<file path="config.mk">
export PLATFORM = ihp-sg13g2
export DESIGN_NAME = axi4_lite_csr_bank_flat
export DESIGN_NICKNAME = d
export VERILOG_FILES = /design/src/rtl/axi4_lite_if.sv /design/src/rtl/axi4_lite_csr_bank.sv /design/src/flat_wrapper.sv
export SDC_FILE = /design/constraint.sdc
export NUM_CORES = 1
export LEC_CHECK = 0
export BUFFER_PORTS_ARGS = -buffer_cell sg13g2_buf_2
export CORE_AREA = 20 20 276 279
export DETAILED_ROUTE_END_ITERATION = 6
export DIE_AREA = 0 0 296 299
export PLACE_DENSITY_LB_ADDON = 0.1
export SLEW_MARGIN = 10
export SYNTH_ARGS = -nofsm -noshare
export SYNTH_HDL_FRONTEND = slang
export SYNTH_SLANG_ARGS = --single-unit
</file>
<file path="constraint.sdc">
create_clock -name clk_i -period 6.61 [get_ports clk_i]
set_input_delay 1.322 -clock clk_i [delete_from_list [all_inputs] [get_ports clk_i]]
set_output_delay 1.322 -clock clk_i [all_outputs]
set_load 0.03 [all_outputs]
</file>
<file path="src/rtl/axi4_lite_if.sv">
// rtl/axi4_lite_if.sv - AXI4-Lite 32-bit register access bus with master/slave views
interface axi4_lite_if;
  logic [31:0] awaddr;
  logic        awvalid;
  logic        awready;
  logic [31:0] wdata;
  logic [3:0]  wstrb;
  logic        wvalid;
  logic        wready;
  logic [1:0]  bresp;
  logic        bvalid;
  logic        bready;
  logic [31:0] araddr;
  logic        arvalid;
  logic        arready;
  logic [31:0] rdata;
  logic [1:0]  rresp;
  logic        rvalid;
  logic        rready;

  modport master (
    output awaddr, awvalid, wdata, wstrb, wvalid, bready, araddr, arvalid, rready,
    input  awready, wready, bresp, bvalid, arready, rdata, rresp, rvalid
  );

  modport slave (
    input  awaddr, awvalid, wdata, wstrb, wvalid, bready, araddr, arvalid, rready,
    output awready, wready, bresp, bvalid, arready, rdata, rresp, rvalid
  );
endinterface

</file>
<file path="src/rtl/axi4_lite_csr_bank.sv">
// rtl/axi4_lite_csr_bank.sv - parametrised AXI4-Lite control/status register bank
module axi4_lite_csr_bank #(
  parameter logic [31:0]               BASE_ADDR     = 32'h0000_0000,
  parameter int                        CR_CNT        = 4,
  parameter int                        SR_CNT        = 2,
  parameter logic [CR_CNT-1:0][31:0]   CR_RST_VAL    = '0,
  parameter logic [CR_CNT-1:0]         CR_PULSE_MASK = '0,
  localparam int                       SR_W          = (SR_CNT > 0) ? SR_CNT : 1
) (
  input  logic                     clk_i,
  input  logic                     rst_i,
  axi4_lite_if.slave               csr_i,
  output logic [CR_CNT-1:0][31:0]  cr_o,
  output logic [CR_CNT-1:0]        cr_wr_stb_o,
  input  logic [SR_W-1:0][31:0]    sr_i,
  output logic [SR_W-1:0]          sr_rd_stb_o
);

  typedef enum logic [1:0] {CLS_CR, CLS_SR, CLS_OOR} cls_t;

  // Addresses below BASE_ADDR wrap to a huge index and fall out of range.
  function automatic logic [31:0] word_idx(input logic [31:0] addr);
    return (addr - BASE_ADDR) >> 2;
  endfunction

  function automatic cls_t classify(input logic [31:0] idx);
    if (idx < 32'(CR_CNT))               return CLS_CR;
    else if (idx < 32'(CR_CNT + SR_CNT)) return CLS_SR;
    else                                 return CLS_OOR;
  endfunction

  logic                     aw_full, w_full;
  logic [31:0]              aw_addr_q, w_data_q;
  logic [3:0]               w_strb_q;
  logic                     bvalid_q, rvalid_q;
  logic [1:0]               bresp_q, rresp_q;
  logic [31:0]              rdata_q;
  logic [CR_CNT-1:0][31:0]  cr_q;
  logic [CR_CNT-1:0]        cr_stb_q;
  logic [SR_W-1:0]          sr_stb_q;

  logic        aw_hs, w_hs, ar_hs, commit;
  logic [31:0] wr_idx, ar_idx, rd_data_n;
  cls_t        wr_cls, ar_cls;
  logic [1:0]  wr_resp_n, rd_resp_n;

  assign aw_hs  = csr_i.awvalid && !aw_full;
  assign w_hs   = csr_i.wvalid && !w_full;
  assign ar_hs  = csr_i.arvalid && !rvalid_q;
  assign commit = aw_full && w_full && (!bvalid_q || csr_i.bready);

  assign wr_idx = word_idx(aw_addr_q);
  assign wr_cls = classify(wr_idx);
  assign ar_idx = word_idx(csr_i.araddr);
  assign ar_cls = classify(ar_idx);

  assign csr_i.awready = !aw_full;
  assign csr_i.wready  = !w_full;
  assign csr_i.bvalid  = bvalid_q;
  assign csr_i.bresp   = bresp_q;
  assign csr_i.arready = !rvalid_q;
  assign csr_i.rvalid  = rvalid_q;
  assign csr_i.rdata   = rdata_q;
  assign csr_i.rresp   = rresp_q;
  assign cr_o          = cr_q;
  assign cr_wr_stb_o   = cr_stb_q;
  assign sr_rd_stb_o   = sr_stb_q;

  // Write response code for the buffered address.
  always_comb begin
    wr_resp_n = 2'b00;
    case (wr_cls)
      CLS_CR:  wr_resp_n = 2'b00;
      CLS_SR:  wr_resp_n = 2'b10;
      default: wr_resp_n = 2'b11;
    endcase
  end

  // Read data mux; pulse registers always read back as zero.
  always_comb begin
    rd_data_n = '0;
    rd_resp_n = 2'b00;
    case (ar_cls)
      CLS_CR: begin
        for (int i = 0; i < CR_CNT; i++) begin
          if (ar_idx == 32'(i) && !CR_PULSE_MASK[i]) rd_data_n = cr_q[i];
        end
      end
      CLS_SR: begin
        for (int j = 0; j < SR_CNT; j++) begin
          if (ar_idx == 32'(CR_CNT + j)) rd_data_n = sr_i[j];
        end
      end
      default: rd_resp_n = 2'b11;
    endcase
  end

  // One-entry AW and W buffers, filled independently and drained together on commit.
  always_ff @(posedge clk_i or posedge rst_i) begin
    if (rst_i) begin
      aw_full   <= 1'b0;
      aw_addr_q <= '0;
      w_full    <= 1'b0;
      w_data_q  <= '0;
      w_strb_q  <= '0;
    end else begin
      if (aw_hs) begin
        aw_full   <= 1'b1;
        aw_addr_q <= csr_i.awaddr;
      end else if (commit) begin
        aw_full <= 1'b0;
      end
      if (w_hs) begin
        w_full   <= 1'b1;
        w_data_q <= csr_i.wdata;
        w_strb_q <= csr_i.wstrb;
      end else if (commit) begin
        w_full <= 1'b0;
      end
    end
  end

  // B channel: a commit (re)loads the response even on the edge the previous one is taken.
  always_ff @(posedge clk_i or posedge rst_i) begin
    if (rst_i) begin
      bvalid_q <= 1'b0;
      bresp_q  <= 2'b00;
    end else if (commit) begin
      bvalid_q <= 1'b1;
      bresp_q  <= wr_resp_n;
    end else if (bvalid_q && csr_i.bready) begin
      bvalid_q <= 1'b0;
      bresp_q  <= 2'b00;
    end
  end

  // Control registers: byte-strobed update on commit; pulse registers fall back to 0 each cycle.
  always_ff @(posedge clk_i or posedge rst_i) begin
    if (rst_i) begin
      for (int i = 0; i < CR_CNT; i++) begin
        cr_q[i] <= CR_PULSE_MASK[i] ? 32'h0 : CR_RST_VAL[i];
      end
      cr_stb_q <= '0;
    end else begin
      cr_stb_q <= '0;
      for (int i = 0; i < CR_CNT; i++) begin
        if (CR_PULSE_MASK[i]) cr_q[i] <= '0;
        if (commit && wr_cls == CLS_CR && wr_idx == 32'(i)) begin
          cr_stb_q[i] <= 1'b1;
          for (int k = 0; k < 4; k++) begin
            if (w_strb_q[k]) cr_q[i][8*k +: 8] <= w_data_q[8*k +: 8];
          end
        end
      end
    end
  end

  // R channel: sample on AR handshake, hold until R handshake, then return to zero.
  always_ff @(posedge clk_i or posedge rst_i) begin
    if (rst_i) begin
      rvalid_q <= 1'b0;
      rdata_q  <= '0;
      rresp_q  <= 2'b00;
    end else if (ar_hs) begin
      rvalid_q <= 1'b1;
      rdata_q  <= rd_data_n;
      rresp_q  <= rd_resp_n;
    end else if (rvalid_q && csr_i.rready) begin
      rvalid_q <= 1'b0;
      rdata_q  <= '0;
      rresp_q  <= 2'b00;
    end
  end

  // Status read strobe, aligned with the cycle rvalid rises.
  always_ff @(posedge clk_i or posedge rst_i) begin
    if (rst_i) begin
      sr_stb_q <= '0;
    end else begin
      for (int j = 0; j < SR_W; j++) begin
        sr_stb_q[j] <= ar_hs && ar_cls == CLS_SR && ar_idx == 32'(CR_CNT + j);
      end
    end
  end

endmodule

</file>
<file path="src/flat_wrapper.sv">
// flat-port wrapper written by rule: the top's interface ports become plain ports
module axi4_lite_csr_bank_flat 
#(
  parameter logic [31:0]               BASE_ADDR     = 32'h0000_0000,
  parameter int                        CR_CNT        = 4,
  parameter int                        SR_CNT        = 2,
  parameter logic [CR_CNT-1:0][31:0]   CR_RST_VAL    = '0,
  parameter logic [CR_CNT-1:0]         CR_PULSE_MASK = '0,
  localparam int                       SR_W          = (SR_CNT > 0) ? SR_CNT : 1
)
  (clk_i, rst_i, cr_o, cr_wr_stb_o, sr_i, sr_rd_stb_o, csr_i_awaddr, csr_i_awvalid, csr_i_wdata, csr_i_wstrb, csr_i_wvalid, csr_i_bready, csr_i_araddr, csr_i_arvalid, csr_i_rready, csr_i_awready, csr_i_wready, csr_i_bresp, csr_i_bvalid, csr_i_arready, csr_i_rdata, csr_i_rresp, csr_i_rvalid);
  axi4_lite_if csr_i_i ();
  input  logic clk_i;
  input  logic rst_i;
  output logic [CR_CNT-1:0][31:0] cr_o;
  output logic [CR_CNT-1:0] cr_wr_stb_o;
  input  logic [SR_W-1:0][31:0] sr_i;
  output logic [SR_W-1:0] sr_rd_stb_o;
  input wire logic [$bits(csr_i_i.awaddr)-1:0] csr_i_awaddr;
  input wire logic [$bits(csr_i_i.awvalid)-1:0] csr_i_awvalid;
  input wire logic [$bits(csr_i_i.wdata)-1:0] csr_i_wdata;
  input wire logic [$bits(csr_i_i.wstrb)-1:0] csr_i_wstrb;
  input wire logic [$bits(csr_i_i.wvalid)-1:0] csr_i_wvalid;
  input wire logic [$bits(csr_i_i.bready)-1:0] csr_i_bready;
  input wire logic [$bits(csr_i_i.araddr)-1:0] csr_i_araddr;
  input wire logic [$bits(csr_i_i.arvalid)-1:0] csr_i_arvalid;
  input wire logic [$bits(csr_i_i.rready)-1:0] csr_i_rready;
  output wire logic [$bits(csr_i_i.awready)-1:0] csr_i_awready;
  output wire logic [$bits(csr_i_i.wready)-1:0] csr_i_wready;
  output wire logic [$bits(csr_i_i.bresp)-1:0] csr_i_bresp;
  output wire logic [$bits(csr_i_i.bvalid)-1:0] csr_i_bvalid;
  output wire logic [$bits(csr_i_i.arready)-1:0] csr_i_arready;
  output wire logic [$bits(csr_i_i.rdata)-1:0] csr_i_rdata;
  output wire logic [$bits(csr_i_i.rresp)-1:0] csr_i_rresp;
  output wire logic [$bits(csr_i_i.rvalid)-1:0] csr_i_rvalid;
  assign csr_i_i.awaddr = csr_i_awaddr;
  assign csr_i_i.awvalid = csr_i_awvalid;
  assign csr_i_i.wdata = csr_i_wdata;
  assign csr_i_i.wstrb = csr_i_wstrb;
  assign csr_i_i.wvalid = csr_i_wvalid;
  assign csr_i_i.bready = csr_i_bready;
  assign csr_i_i.araddr = csr_i_araddr;
  assign csr_i_i.arvalid = csr_i_arvalid;
  assign csr_i_i.rready = csr_i_rready;
  assign csr_i_awready = csr_i_i.awready;
  assign csr_i_wready = csr_i_i.wready;
  assign csr_i_bresp = csr_i_i.bresp;
  assign csr_i_bvalid = csr_i_i.bvalid;
  assign csr_i_arready = csr_i_i.arready;
  assign csr_i_rdata = csr_i_i.rdata;
  assign csr_i_rresp = csr_i_i.rresp;
  assign csr_i_rvalid = csr_i_i.rvalid;
  axi4_lite_csr_bank #(.BASE_ADDR(BASE_ADDR), .CR_CNT(CR_CNT), .SR_CNT(SR_CNT), .CR_RST_VAL(CR_RST_VAL), .CR_PULSE_MASK(CR_PULSE_MASK)) u_core (.clk_i(clk_i), .rst_i(rst_i), .csr_i(csr_i_i), .cr_o(cr_o), .cr_wr_stb_o(cr_wr_stb_o), .sr_i(sr_i), .sr_rd_stb_o(sr_rd_stb_o));
endmodule
</file>
==> PnR_summary.wiki, run 1 <==
{| class="wikitable"
! Metric !! Value
|-
| Outcome || finished, final reports clean
|-
| Remaining design rule violation count || 0
|-
| Standby leakage power || 2700 nW
|-
| CP Cell Sequence || buf_2, nand2b_1, nand2b_1, nor4_2, buf_1, nand4_1, mux2_1
|-
| Post-CTS repair timing setup buffer count || 0
|-
| Via count of the first global-routing pass || 8180
|-
| Detailed-router iteration count before antenna repair || 4
|-
| Share of post-route cells with drive strength above 1 || 34.3%
|-
| DRT antenna net count || 0
|-
| Gates resized, CTS repair || 0
|-
| Setup repair after global routing missed its margin || no
|-
| GR Overflow Total || 0
|-
| Final core utilization || 37.2%
|-
| Global-route wire length before repair || 72400 µm
|-
| Cell with the most instances after synthesis || sg13g2_dfrbpq_1
|-
| Worst min-delay path category || reg2reg
|-
| Total number of H-tree levels || 3
|-
| Net count of the finished layout || 1318
|-
| Library cell with the largest summed area after synthesis || sg13g2_dfrbpq_1
|-
| Worst IR Drop VDD || 2.13 mV
|-
| Achievable Freq || 323 MHz
|-
| Initial antenna violation count || 0
|-
| Final weighted congestion of routability-driven global placement || 0.610
|-
| Main flop type after synthesis || sg13g2_dfrbpq_1
|-
| Final count of pins violating max slew || 0
|-
| Fill cell count || 4005
|-
| Clock group share of total power || 30.9%
|-
| Area after DPL || 22400 µm²
|-
| Worst-path cell with the longest stage delay || sg13g2_nand4_1
|-
| Post-route non-filler standard cell count || 1148
|-
| Worst slack after detailed placement || 3.20 ns
|-
| Worst stage delay on the critical path || 0.89 ns
|-
| Num ports || 346
|-
| Vias after detailed routing || 7148
|-
| Die width || 296 µm
|-
| Power dissipated by switching net loads || 739 µW
|-
| Count of distinct cell types in the synthesized netlist || 25
|-
| Tap cell count || 0
|-
| Setup slack of the worst register-to-register path || 4.21 ns
|-
| Die Outline Area || 88500 µm²
|-
| Max-slew headroom at the worst pin || 57.1%
|-
| Part of the Yosys area used for sequential elements || 60.4%
|-
| Share of power burned in combinational logic || 9.7%
|-
| Kind of start point of the critical path || primary input
|-
| Crit. End Element || flop
|-
| Half-perimeter wire length after placement || 40000 µm
|-
| Hold buffers post-CTS || 0
|-
| Worst Path Class, Setup || in2reg
|-
| Clock Path Buffers || 3
|-
| Flip-flop and latch count after synthesis || 239
|-
| Number of hold violations in the final report || 0
|-
| TritonCTS Buffers || 39
|-
| Power per unit of standard cell area || 167 nW/µm²
|-
| CTS tree || done
|-
| Number of diodes || 0
|-
| Required time of the critical path || 6.78 ns
|-
| Shortest period the worst path allows || 3.10 ns
|-
| Post-route design area || 24100 µm²
|-
| Internal cell power || 3.28 mW
|-
| Proportion of total power due to net switching || 18.4%
|-
| Crit path buf inv count || 2
|-
| Total clock sinks || 239
|-
| Leading cell types by count after synthesis || 239 x sg13g2_dfrbpq_1, 225 x sg13g2_mux2_1, 41 x sg13g2_inv_1
|-
| Drt via density || 6.23
|-
| Average cell area after synthesis || 26.1 µm²
|-
| Number of input and output port buffers inserted || 341
|-
| Synthesized net count || 913
|-
| CP arrival || 3.26 ns
|-
| Power consumption || 4.02 mW
|-
| Reported max-cap violation count || 0
|-
| Drt initial violations || 215
|-
| Final Setup Violations || 0
|-
| Transition time of the tightest slew-check pin || 1.08 ns
|-
| Worst path most repeated cell || sg13g2_nand2b_1
|-
| Final worst setup slack || 3.51 ns
|-
| Setup clock skew after layout || 0.00754 ns
|-
| Top cells by area in the synthesized netlist || sg13g2_dfrbpq_1 60%, sg13g2_mux2_1 21%, sg13g2_mux4_1 6.3%, sg13g2_a22oi_1 1.8%, sg13g2_o21ai_1 1.6%
|-
| Number of max-fanout violations in the final report || 0
|-
| Synthesized cell area || 19400 µm²
|-
| DIE HEIGHT || 299 µm
|-
| Wire per inst || 44.6 µm
|-
| Pin count of the biggest net entering global routing || 9
|-
| Placed cell count || 1106
|-
| Final Routed Wirelength || 51200 µm
|-
| Syn. warnings || 1
|-
| Sequential fraction of design power || 59.4%
|-
| Clock-pin slew on the worst setup and hold paths || 0.02 ns
|-
| Buffer type at the clock tree root || sg13g2_buf_8
|-
| Critical-path maximum fanout || 8
|-
| Insertion delay of the later-clocked pin in the worst-skew pair || 0.29 ns
|-
| Post-synthesis instance total || 742
|-
| Fraction of synthesized cell area taken by the top area cell type || 60.4%
|-
| Total GRT Usage || 7.44%
|-
| Family with the most delay on the worst path || simple AND/OR/NAND/NOR gates
|-
| Fin Setup TNS || 0 ns
|-
| Final cycle utilization of the critical path || 46.8%
|-
| P&R area growth vs syn || 24.4%
|-
| Number of placement rows || 67
|-
| Tightest hold margin || 0.312 ns
|-
| Initial Utilization || 29.9%
|-
| CORE AREA || 64800 µm²
|}
placed cells by master, fill, tap and decap left out, drive strengths merged:
master  count
nor2b       4
or4         2
mux4       32
buf       458
dfrbpq    239
nand2      14
nand4      11
and2        1
inv        42
o21ai      35
nor4       13
a21oi       9
mux2      225
nand2b      4
nor3       13
a221oi      1
nand3       1
nand3b      2
nor2       10
a22oi      32
layer usage:
layer | track usage, % | wire length [µm] | vias up
Metal1 | - | - | 3746
Metal2 | 17.4 | 26500 | 3374
Metal3 | 12.8 | 24500 | 28
Metal4 | 0 | 223 | 0
Metal5 | 0 | 0 | -
power groups by stage:
stage	logic (mW)	registers [mW]	clock network, mW
after global routing	0.428	2.41	1.31
final	0.391	2.38	1.24
after floorplan	0.276	2.39	0
after CTS	0.399	2.39	1.26
after global placement	0.395	2.40	0
after detailed placement	0.398	2.40	0
logic make-up after synthesis:
kind of cell	Yosys count	synth area share, %
muxes	257	27.3
buffers and inverters	94	4.20
and+or+nand+nor	75	4.13
AOI/OAI and AO/OA	77	3.92
DFF	239	60.4
registers in the layout, summed over array words and instances (netlist names):
| name | cells |
|---|---|
| u_core.aw_addr_q | 30 |
| u_core.aw_full | 1 |
| u_core.cr_o | 128 |
| u_core.cr_wr_stb_o | 4 |
| u_core.csr_i.bresp | 2 |
| u_core.csr_i.bvalid | 1 |
| u_core.csr_i.rdata | 32 |
| u_core.csr_i.rresp | 1 |
| u_core.csr_i.rvalid | 1 |
| u_core.sr_rd_stb_o | 2 |
| u_core.w_data_q | 32 |
| u_core.w_full | 1 |
| u_core.w_strb_q | 4 |
final cells by class:
cell class / count / area (µm²) / area share, %
inverter: 41 / 223 / 0.926
timing repair buffer: 417 / 3650 / 15.1
multi-input combinational: 409 / 6860 / 28.5
sequential: 239 / 11700 / 48.6
clock buffer: 41 / 1660 / 6.90
clock inverter: 1 / 5.44 / 0.0226
worst paths after layout:
path	from	to	cells past startpoint
setup / recovery	csr_i_bready	u_core.cr_o[25]	7
hold / removal	u_core.aw_addr_q[8]	u_core.aw_addr_q[8]	1
setup reg to reg	u_core.aw_addr_q[10]	u_core.cr_o[25]	6
hold reg to reg	u_core.aw_addr_q[8]	u_core.aw_addr_q[8]	1
max in group asynchronous	rst_i	u_core.csr_i.rdata[25]	8
min in group asynchronous	rst_i	u_core.w_strb_q[0]	2
No activity file was read; power rests on OpenSTA's default activity.
==> run 2: changes to the inputs <==
clock period = 3.2 ns   (was 6.61 ns; I/O delays follow)
==> run 2 against run 1 <==
Against the previous run: critical path depth is 1 higher; worst setup slack lost 2.3 ns; combinational power is 110% higher; non-clock buffer count rose by 18; register-to-register slack worse by 3.0 ns.
==> PnR_summary.wiki, run 2 (synthesis gave the netlist of run 1 again) <==
{| class="wikitable"
! Metric !! Value
|-
| Placed cell count || 1124 (was 1106)
|-
| Half-perimeter wire length after placement || 40800 µm (was 40000 µm)
|-
| Clock-pin slew on the worst setup and hold paths || 0.03 ns (was 0.02 ns)
|-
| GR Overflow Total || 0 (unchanged)
|-
| Worst hold stages || 2 (was 1)
|-
| Reported max-cap violation count || 0 (unchanged)
|-
| Most frequent cells in the layout || 347 x sg13g2_buf_2, 239 x sg13g2_dfrbpq_1, 225 x sg13g2_mux2_1 (was 341 x sg13g2_buf_2, 239 x sg13g2_dfrbpq_1, 225 x sg13g2_mux2_1)
|-
| CP arrival || 2.17 ns (was 3.26 ns)
|-
| Power per unit of standard cell area || 341 nW/µm² (was 167 nW/µm²)
|-
| Achievable Freq || 496 MHz
|-
| P&R area growth vs syn || 25.1% (was 24.4%)
|-
| CP Cell Sequence || buf_2, nor4_1, nand4_1, nor3_1, buf_1, buf_1, a22oi_1, o21ai_1 (was buf_2, nand2b_1, nand2b_1, nor4_2, buf_1, nand4_1, mux2_1)
|-
| Via count of the first global-routing pass || 8193 (was 8180)
|-
| Startpoint of the most critical hold path || u_core.csr_i.bresp[0] (was u_core.aw_addr_q[8])
|-
| Max-slew headroom at the worst pin || 76.8% (was 57.1%)
|-
| Setup repair after global routing missed its margin || no (unchanged)
|-
| Number of placement rows || 67 (unchanged)
|-
| Tap cell count || 0 (unchanged)
|-
| Worst path most repeated cell || sg13g2_buf_1 (was sg13g2_nand2b_1)
|-
| Gates resized, CTS repair || 0 (unchanged)
|-
| Insertion delay of the later-clocked pin in the worst-skew pair || 0.29 ns (about the same)
|-
| Worst IR Drop VDD || 3.52 mV (was 2.13 mV)
|-
| Remaining design rule violation count || 0 (unchanged)
|-
| Multi-input logic area || 6860 µm² (unchanged)
|-
| Kind of start point of the critical path || primary input (unchanged)
|-
| Register Area || 11700 µm² (unchanged)
|-
| DRT antenna net count || 0 (unchanged)
|-
| TritonCTS Buffers || 39 (unchanged)
|-
| Final count of pins violating max slew || 0 (unchanged)
|-
| Number of hold violations in the final report || 0 (unchanged)
|-
| Transition time of the tightest slew-check pin || 0.581 ns (was 1.08 ns)
|-
| Total number of H-tree levels || 3 (unchanged)
|-
| Num ports || 346 (unchanged)
|-
| Leading cell type in the layout, fill and taps excluded || sg13g2_buf_2 (unchanged)
|-
| Fin Setup TNS || 0 ns (unchanged)
|-
| Tightest hold margin || 0.311 ns (was 0.312 ns)
|-
| Share of post-route cells with drive strength above 1 || 34.4% (was 34.3%)
|-
| Total clock sinks || 239 (unchanged)
|-
| Initial antenna violation count || 0 (unchanged)
|-
| Power consumption || 8.28 mW (was 4.02 mW)
|-
| Detailed-router iteration count before antenna repair || 4 (unchanged)
|-
| Die Outline Area || 88500 µm² (unchanged)
|-
| CORE AREA || 64800 µm² (unchanged)
|-
| Crit. End Element || flop (unchanged)
|-
| Number of input and output port buffers inserted || 341 (unchanged)
|-
| Setup slack of the worst register-to-register path || 1.24 ns (was 4.21 ns)
|-
| Worst reg2reg path startpoint || u_core.aw_addr_q[17] (was u_core.aw_addr_q[10])
|-
| Required time of the critical path || 3.35 ns (was 6.78 ns)
|-
| Critical-path maximum fanout || 8 (unchanged)
|-
| Die width || 296 µm (unchanged)
|-
| Worst-path cell with the longest stage delay || sg13g2_nor3_1 (was sg13g2_nand4_1)
|-
| Launch point of the critical path || csr_i_araddr[17] (was csr_i_bready)
|-
| CTS tree || done (unchanged)
|-
| Number of max-fanout violations in the final report || 0 (unchanged)
|-
| Drt via density || 6.15 (was 6.23)
|-
| Net count of the finished layout || 1336 (was 1318)
|-
| Fill cell count || 3971 (was 4005)
|-
| Vias after detailed routing || 7166 (was 7148)
|-
| Worst min-delay path category || reg2reg (unchanged)
|-
| Worst Path Class, Setup || in2reg (unchanged)
|-
| Worst reg2reg endpoint || u_core.cr_o[103] (was u_core.cr_o[25])
|-
| Initial Utilization || 29.9% (unchanged)
|-
| Family with the most delay on the worst path || simple AND/OR/NAND/NOR gates (unchanged)
|-
| Final weighted congestion of routability-driven global placement || 0.609 (was 0.610)
|-
| Clock Path Buffers || 3 (unchanged)
|-
| Final cycle utilization of the critical path || 63.0%
|-
| DIE HEIGHT || 299 µm (unchanged)
|-
| Post-CTS repair timing setup buffer count || 0 (unchanged)
|-
| Final Routed Wirelength || 51500 µm (was 51200 µm)
|-
| Hold buffers post-CTS || 0 (unchanged)
|-
| Crit path buf inv count || 3 (was 2)
|-
| Pin count of the biggest net entering global routing || 9 (unchanged)
|-
| Global-route wire length before repair || 73400 µm (was 72400 µm)
|-
| Buffer type at the clock tree root || sg13g2_buf_8 (unchanged)
|-
| Final Setup Violations || 0 (unchanged)
|-
| Standby leakage power || 2700 nW (about the same)
|-
| Final core utilization || 37.4% (was 37.2%)
|-
| Number of diodes || 0 (unchanged)
|-
| Drt initial violations || 286 (was 215)
|-
| Total GRT Usage || 7.54% (was 7.44%)
|-
| Wire per inst || 44.2 µm (was 44.6 µm)
|-
| Worst R2R Path Depth || 5 (was 6)
|-
| Post-route non-filler standard cell count || 1166 (was 1148)
|-
| Worst hold endpoint || u_core.csr_i.bresp[0] (was u_core.aw_addr_q[8])
|-
| Worst stage delay on the critical path || 0.40 ns (was 0.89 ns)
|-
| Outcome || finished, final reports clean (unchanged)
|-
| Setup clock skew after layout || 0.0118 ns (was 0.00754 ns)
|-
| Flip-flop count of the largest register after layout || 128 (unchanged)
|-
| Shortest period the worst path allows || 2.01 ns
|}
==> run 2: cell count changes in the layout (fill, tap and decap cells not counted), sizes merged <==
cell,previous run,this run
buf,458,476
==> run 2: final cells by class <==
type / instances / area share [%]
repair buffers: 435 / 15.6
multi-input cells: 409 / 28.3
clock buffers: 41 / 6.86
flip-flops and latches: 239 / 48.3
clock inverters: 1 / 0.0224
inverters: 41 / 0.928
==> run 2: routing by layer <==
| layer | track usage [%] | routed length, µm |
|---|---|---|
| Metal4 | 0 | 35 |
| Metal3 | 13.2 | 25100 |
| Metal2 | 17.3 | 26400 |
| Metal5 | 0 | 0 |
==> run 2: power breakdown <==
part	switching (mW)	internal (mW)
combinational	0.357	0.452
clock	0.880	1.66
sequential	0.268	4.66
==> run 2: through the flow <==
| stage | cell area (µm²) | worst slack (ns) |
|---|---|---|
| floorplan | 19400 | 0.305 |
| finish | 24300 | 1.19 |
| CTS | 24300 | 1.15 |
| global placement | 22600 | 0.860 |
| detailed placement | 22600 | 0.866 |
| global route | 24300 | 1.03 |
==> run 2: worst max path at each step <==
stage / cells past startpoint / endpoint
floorplan: 1 / u_core.aw_addr_q[10]
global placement: 8 / u_core.csr_i.rdata[26]
detailed placement: 8 / u_core.csr_i.rdata[25]
CTS: 5 / u_core.cr_o[103]
global route: 8 / u_core.csr_i.rdata[30]
finish: 8 / u_core.csr_i.rdata[11]
==> run 2: worst reg2reg max path, delay by kind of cell, from the launching register on <==
kind | cells | stage delay, ns
AND/OR/NAND/NOR | 4 | 1.39
multiplexers | 1 | 0.27
flip-flops | 1 | 0.18
==> run 3: changes to the inputs <==
ABC_AREA = 1   (was not set)
CORE_AREA = 20 20 296 299   (was 20 20 276 279)
DIE_AREA = 0 0 316 319   (was 0 0 296 299)
clock period = 1.9 ns   (was 3.2 ns; I/O delays follow)
==> run 3 against run 2 <==
Against the previous run: sequential cell count unchanged; critical path type is now reg2reg; via count up 57%; register-to-register slack worse by 1.0 ns; non-clock buffer count up 104; worst setup slack worse by 0.95 ns; core utilization down 0.78 points; largest cell class unchanged.
==> PnR_summary.wiki, run 3 <==
{| class="wikitable"
! Metric !! Value
|-
| Total GRT Usage || 8.40% (was 7.54%)
|-
| Standby leakage power || 3130 nW (was 2700 nW)
|-
| Count of distinct cell types in the synthesized netlist || 29 (was 25)
|-
| Required time of the critical path || 2.08 ns (was 3.35 ns)
|-
| TritonCTS Buffers || 39 (unchanged)
|-
| Outcome || finished, final reports clean (unchanged)
|-
| Clock Path Buffers || 3 (unchanged)
|-
| Fraction of synthesized cell area taken by the top area cell type || 51.9% (was 60.4%)
|-
| Setup repair after global routing missed its margin || no (unchanged)
|-
| Post-synthesis instance total || 1531 (was 742)
|-
| DIE HEIGHT || 319 µm (was 299 µm)
|-
| Max-slew headroom at the worst pin || 89.4% (was 76.8%)
|-
| Flip-flop and latch count after synthesis || 239 (unchanged)
|-
| Net count of the finished layout || 2187 (was 1336)
|-
| CP arrival || 1.85 ns (was 2.17 ns)
|-
| Tap cell count || 0 (unchanged)
|-
| Vias after detailed routing || 11216 (was 7166)
|-
| Post-route design area || 27900 µm² (was 24300 µm²)
|-
| Total clock sinks || 239 (unchanged)
|-
| Fill cell count || 5084 (was 3971)
|-
| Global-route wire length before repair || 94400 µm (was 73400 µm)
|-
| Leading cell type in the layout, fill and taps excluded || sg13g2_nand2_1 (was sg13g2_buf_2)
|-
| Worst min-delay path category || in2reg (was reg2reg)
|-
| CORE AREA || 76000 µm² (was 64800 µm²)
|-
| Clock-pin slew on the worst setup and hold paths || 0.03 ns (about the same)
|-
| Top cells by area in the synthesized netlist || sg13g2_dfrbpq_1 52%, sg13g2_nand2_1 12%, sg13g2_nand3_1 7.0%, sg13g2_nor3_1 6.4%, sg13g2_nor2_1 4.7% (was sg13g2_dfrbpq_1 60%, sg13g2_mux2_1 21%, sg13g2_mux4_1 6.3%, sg13g2_a22oi_1 1.8%, sg13g2_o21ai_1 1.6%)
|-
| DRT antenna net count || 0 (unchanged)
|-
| Fin Setup TNS || 0 ns (unchanged)
|-
| Half-perimeter wire length after placement || 54500 µm (was 40800 µm)
|-
| Drt via density || 5.56 (was 6.15)
|-
| Leading cell types by count after synthesis || 376 x sg13g2_nand2_1, 239 x sg13g2_dfrbpq_1, 185 x sg13g2_inv_1 (was 239 x sg13g2_dfrbpq_1, 225 x sg13g2_mux2_1, 41 x sg13g2_inv_1)
|-
| Final core utilization || 36.6% (was 37.4%)
|-
| Remaining design rule violation count || 0 (unchanged)
|-
| Worst slack after detailed placement || -0.0263 ns (was 0.866 ns)
|-
| Reported max-cap violation count || 0 (unchanged)
|-
| Initial Utilization || 29.7% (was 29.9%)
|-
| Final cycle utilization of the critical path || 87.7%
|-
| Critical-path maximum fanout || 7 (was 8)
|-
| Insertion delay of the later-clocked pin in the worst-skew pair || 0.31 ns (was 0.29 ns)
|-
| Kind of start point of the critical path || flop (was primary input)
|-
| Register Area || 11700 µm² (unchanged)
|-
| Total number of H-tree levels || 3 (unchanged)
|-
| Buffer type at the clock tree root || sg13g2_buf_8 (unchanged)
|-
| Die Outline Area || 101000 µm² (was 88500 µm²)
|-
| Num ports || 346 (unchanged)
|-
| P&R area growth vs syn || 23.5% (was 25.1%)
|-
| Final worst setup slack || 0.234 ns (was 1.19 ns)
|-
| Sum of Metal4 wire segment lengths after detailed routing || 596 µm (was 35 µm)
|-
| CTS tree || done (unchanged)
|-
| Post-CTS repair timing setup buffer count || 0 (unchanged)
|-
| Final weighted congestion of routability-driven global placement || 0.531 (was 0.609)
|-
| Initial antenna violation count || 0 (unchanged)
|-
| Final Routed Wirelength || 66300 µm (was 51500 µm)
|-
| Setup clock skew after layout || 0.0131 ns (was 0.0118 ns)
|-
| Worst IR Drop VDD || 37.3 mV (was 3.52 mV)
|-
| Crit. End Element || flop (unchanged)
|-
| Shortest period the worst path allows || 1.67 ns
|-
| Transition time of the tightest slew-check pin || 0.266 ns (was 0.581 ns)
|-
| Synthesized net count || 1702 (was 913)
|-
| Hold buffers post-CTS || 0 (unchanged)
|-
| Part of the Yosys area used for sequential elements || 51.9% (was 60.4%)
|-
| Number of max-fanout violations in the final report || 0 (unchanged)
|-
| Cell with the most instances after synthesis || sg13g2_nand2_1 (was sg13g2_dfrbpq_1)
|-
| Drt initial violations || 403 (was 286)
|-
| Syn. warnings || 1 (unchanged)
|-
| Die width || 316 µm (was 296 µm)
|-
| Most frequent cells in the layout || 376 x sg13g2_nand2_1, 370 x sg13g2_buf_2, 239 x sg13g2_dfrbpq_1 (was 347 x sg13g2_buf_2, 239 x sg13g2_dfrbpq_1, 225 x sg13g2_mux2_1)
|-
| Metal3 wirelength from detailed routing || 32500 µm (was 25100 µm)
|-
| Via count of the first global-routing pass || 11957 (was 8193)
|-
| Pin count of the biggest net entering global routing || 9 (unchanged)
|-
| Number of hold violations in the final report || 0 (unchanged)
|-
| Number of input and output port buffers inserted || 341 (unchanged)
|-
| Detailed-router iteration count before antenna repair || 4 (unchanged)
|-
| WL Metal2 || 33200 µm (was 26400 µm)
|-
| Area after DPL || 26200 µm² (was 22600 µm²)
|-
| Number of diodes || 0 (unchanged)
|-
| Gates resized, CTS repair || 0 (unchanged)
|-
| Flip-flop count of the largest register after layout || 128 (unchanged)
|-
| Average cell area after synthesis || 14.7 µm² (was 26.1 µm²)
|-
| Share of post-route cells with drive strength above 1 || 22.7% (was 34.4%)
|-
| Final Setup Violations || 0 (unchanged)
|-
| Number of placement rows || 73 (was 67)
|-
| Wire per inst || 32.9 µm (was 44.2 µm)
|-
| Worst Path Class, Setup || reg2reg (was in2reg)
|-
| Multi-input logic area || 8640 µm² (was 6860 µm²)
|-
| GR Overflow Total || 0 (unchanged)
|-
| Main flop type after synthesis || sg13g2_dfrbpq_1 (unchanged)
|-
| Synthesized cell area || 22600 µm² (was 19400 µm²)
|-
| Final count of pins violating max slew || 0 (unchanged)
|-
| Power per unit of standard cell area || 508 nW/µm² (was 341 nW/µm²)
|-
| Achievable Freq || 600 MHz
|-
| Library cell with the largest summed area after synthesis || sg13g2_dfrbpq_1 (unchanged)
|}
-- run 3: cell types whose count changed after synthesis, moves of 32 or more --
cell	previous run	this run
sg13g2_inv_1	41	185
sg13g2_nand2_1	14	376
sg13g2_mux4_1	32	0
sg13g2_mux2_1	225	42
sg13g2_nor2b_1	4	42
sg13g2_nor3_1	5	158
sg13g2_nor2_1	10	145
sg13g2_nand3_1	1	173
-- run 3: per-stage QoR --
stage | hold slack, ns | power, mW | std cells
after CTS | 0.187 | 14.2 | 2017
after floorplan | 0.264 | 9.26 | 1531
final | 0.220 | 14.1 | 2017
after detailed placement | 0.278 | 9.85 | 1975
after global routing | 0.172 | 14.6 | 2017
after global placement | 0.275 | 9.83 | 1975
-- run 3: cell families after synthesis --
family	after synthesis	share of synthesized area, %
AND/OR/NAND/NOR	929	33.5
flip-flops	239	51.9
buffers and inverters	287	9.82
AO/OA/AOI/OAI	34	1.41
multiplexers	42	3.38
-- run 3: critical path: stages, from the launching register on --
cell and delay [ns]:
sg13g2_dfrbpq_1 0.18, sg13g2_inv_4 0.03, sg13g2_nand4_1 0.24, sg13g2_nor2_2 0.12
sg13g2_nand2_2 0.08, sg13g2_nor3_2 0.19, sg13g2_nand2_2 0.10, sg13g2_nor2_2 0.09
sg13g2_buf_2 0.14, sg13g2_buf_1 0.19, sg13g2_nand3_1 0.12, sg13g2_nand2_1 0.06
-- run 3: worst paths after layout --
kind | start | endpoint | slack (ns) | cells past startpoint
worst max-delay path | u_core.aw_addr_q[17] | u_core.cr_o[122] | 0.23 | 11
worst min-delay path | csr_i_rready | u_core.csr_i.rvalid | 0.22 | 2
worst max register to register | u_core.aw_addr_q[17] | u_core.cr_o[122] | 0.23 | 11
worst min register to register | u_core.aw_addr_q[14] | u_core.aw_addr_q[14] | 0.28 | 2
max in group asynchronous | rst_i | u_core.aw_addr_q[8] | 0.94 | 5
min in group asynchronous | rst_i | u_core.csr_i.rdata[12] | 0.33 | 2
-- run 3: per-layer routing --
metal / global-route usage [%] / up-vias / part of all wire [%]
Metal5: 0 / - / 0.012
Metal4: 0.0875 / 2 / 0.90
Metal3: 14.9 / 99 / 49
Metal2: 18.9 / 5109 / 50
Metal1: - / 6006 / -
-- run 3: cell type report --
| type | count | area share [%] |
|---|---|---|
| sequential | 239 | 42.0 |
| multi-input combinational | 1005 | 31.0 |
| timing repair buffer | 539 | 17.1 |
| clock buffer | 41 | 5.97 |
| inverter | 192 | 3.84 |
| clock inverter | 1 | 0.0195 |
-- run 3: report_power, final --
part           switching, mW  internal, mW
Clock                   1.57          2.79
Sequential             0.478          7.81
Combinational          0.830         0.659
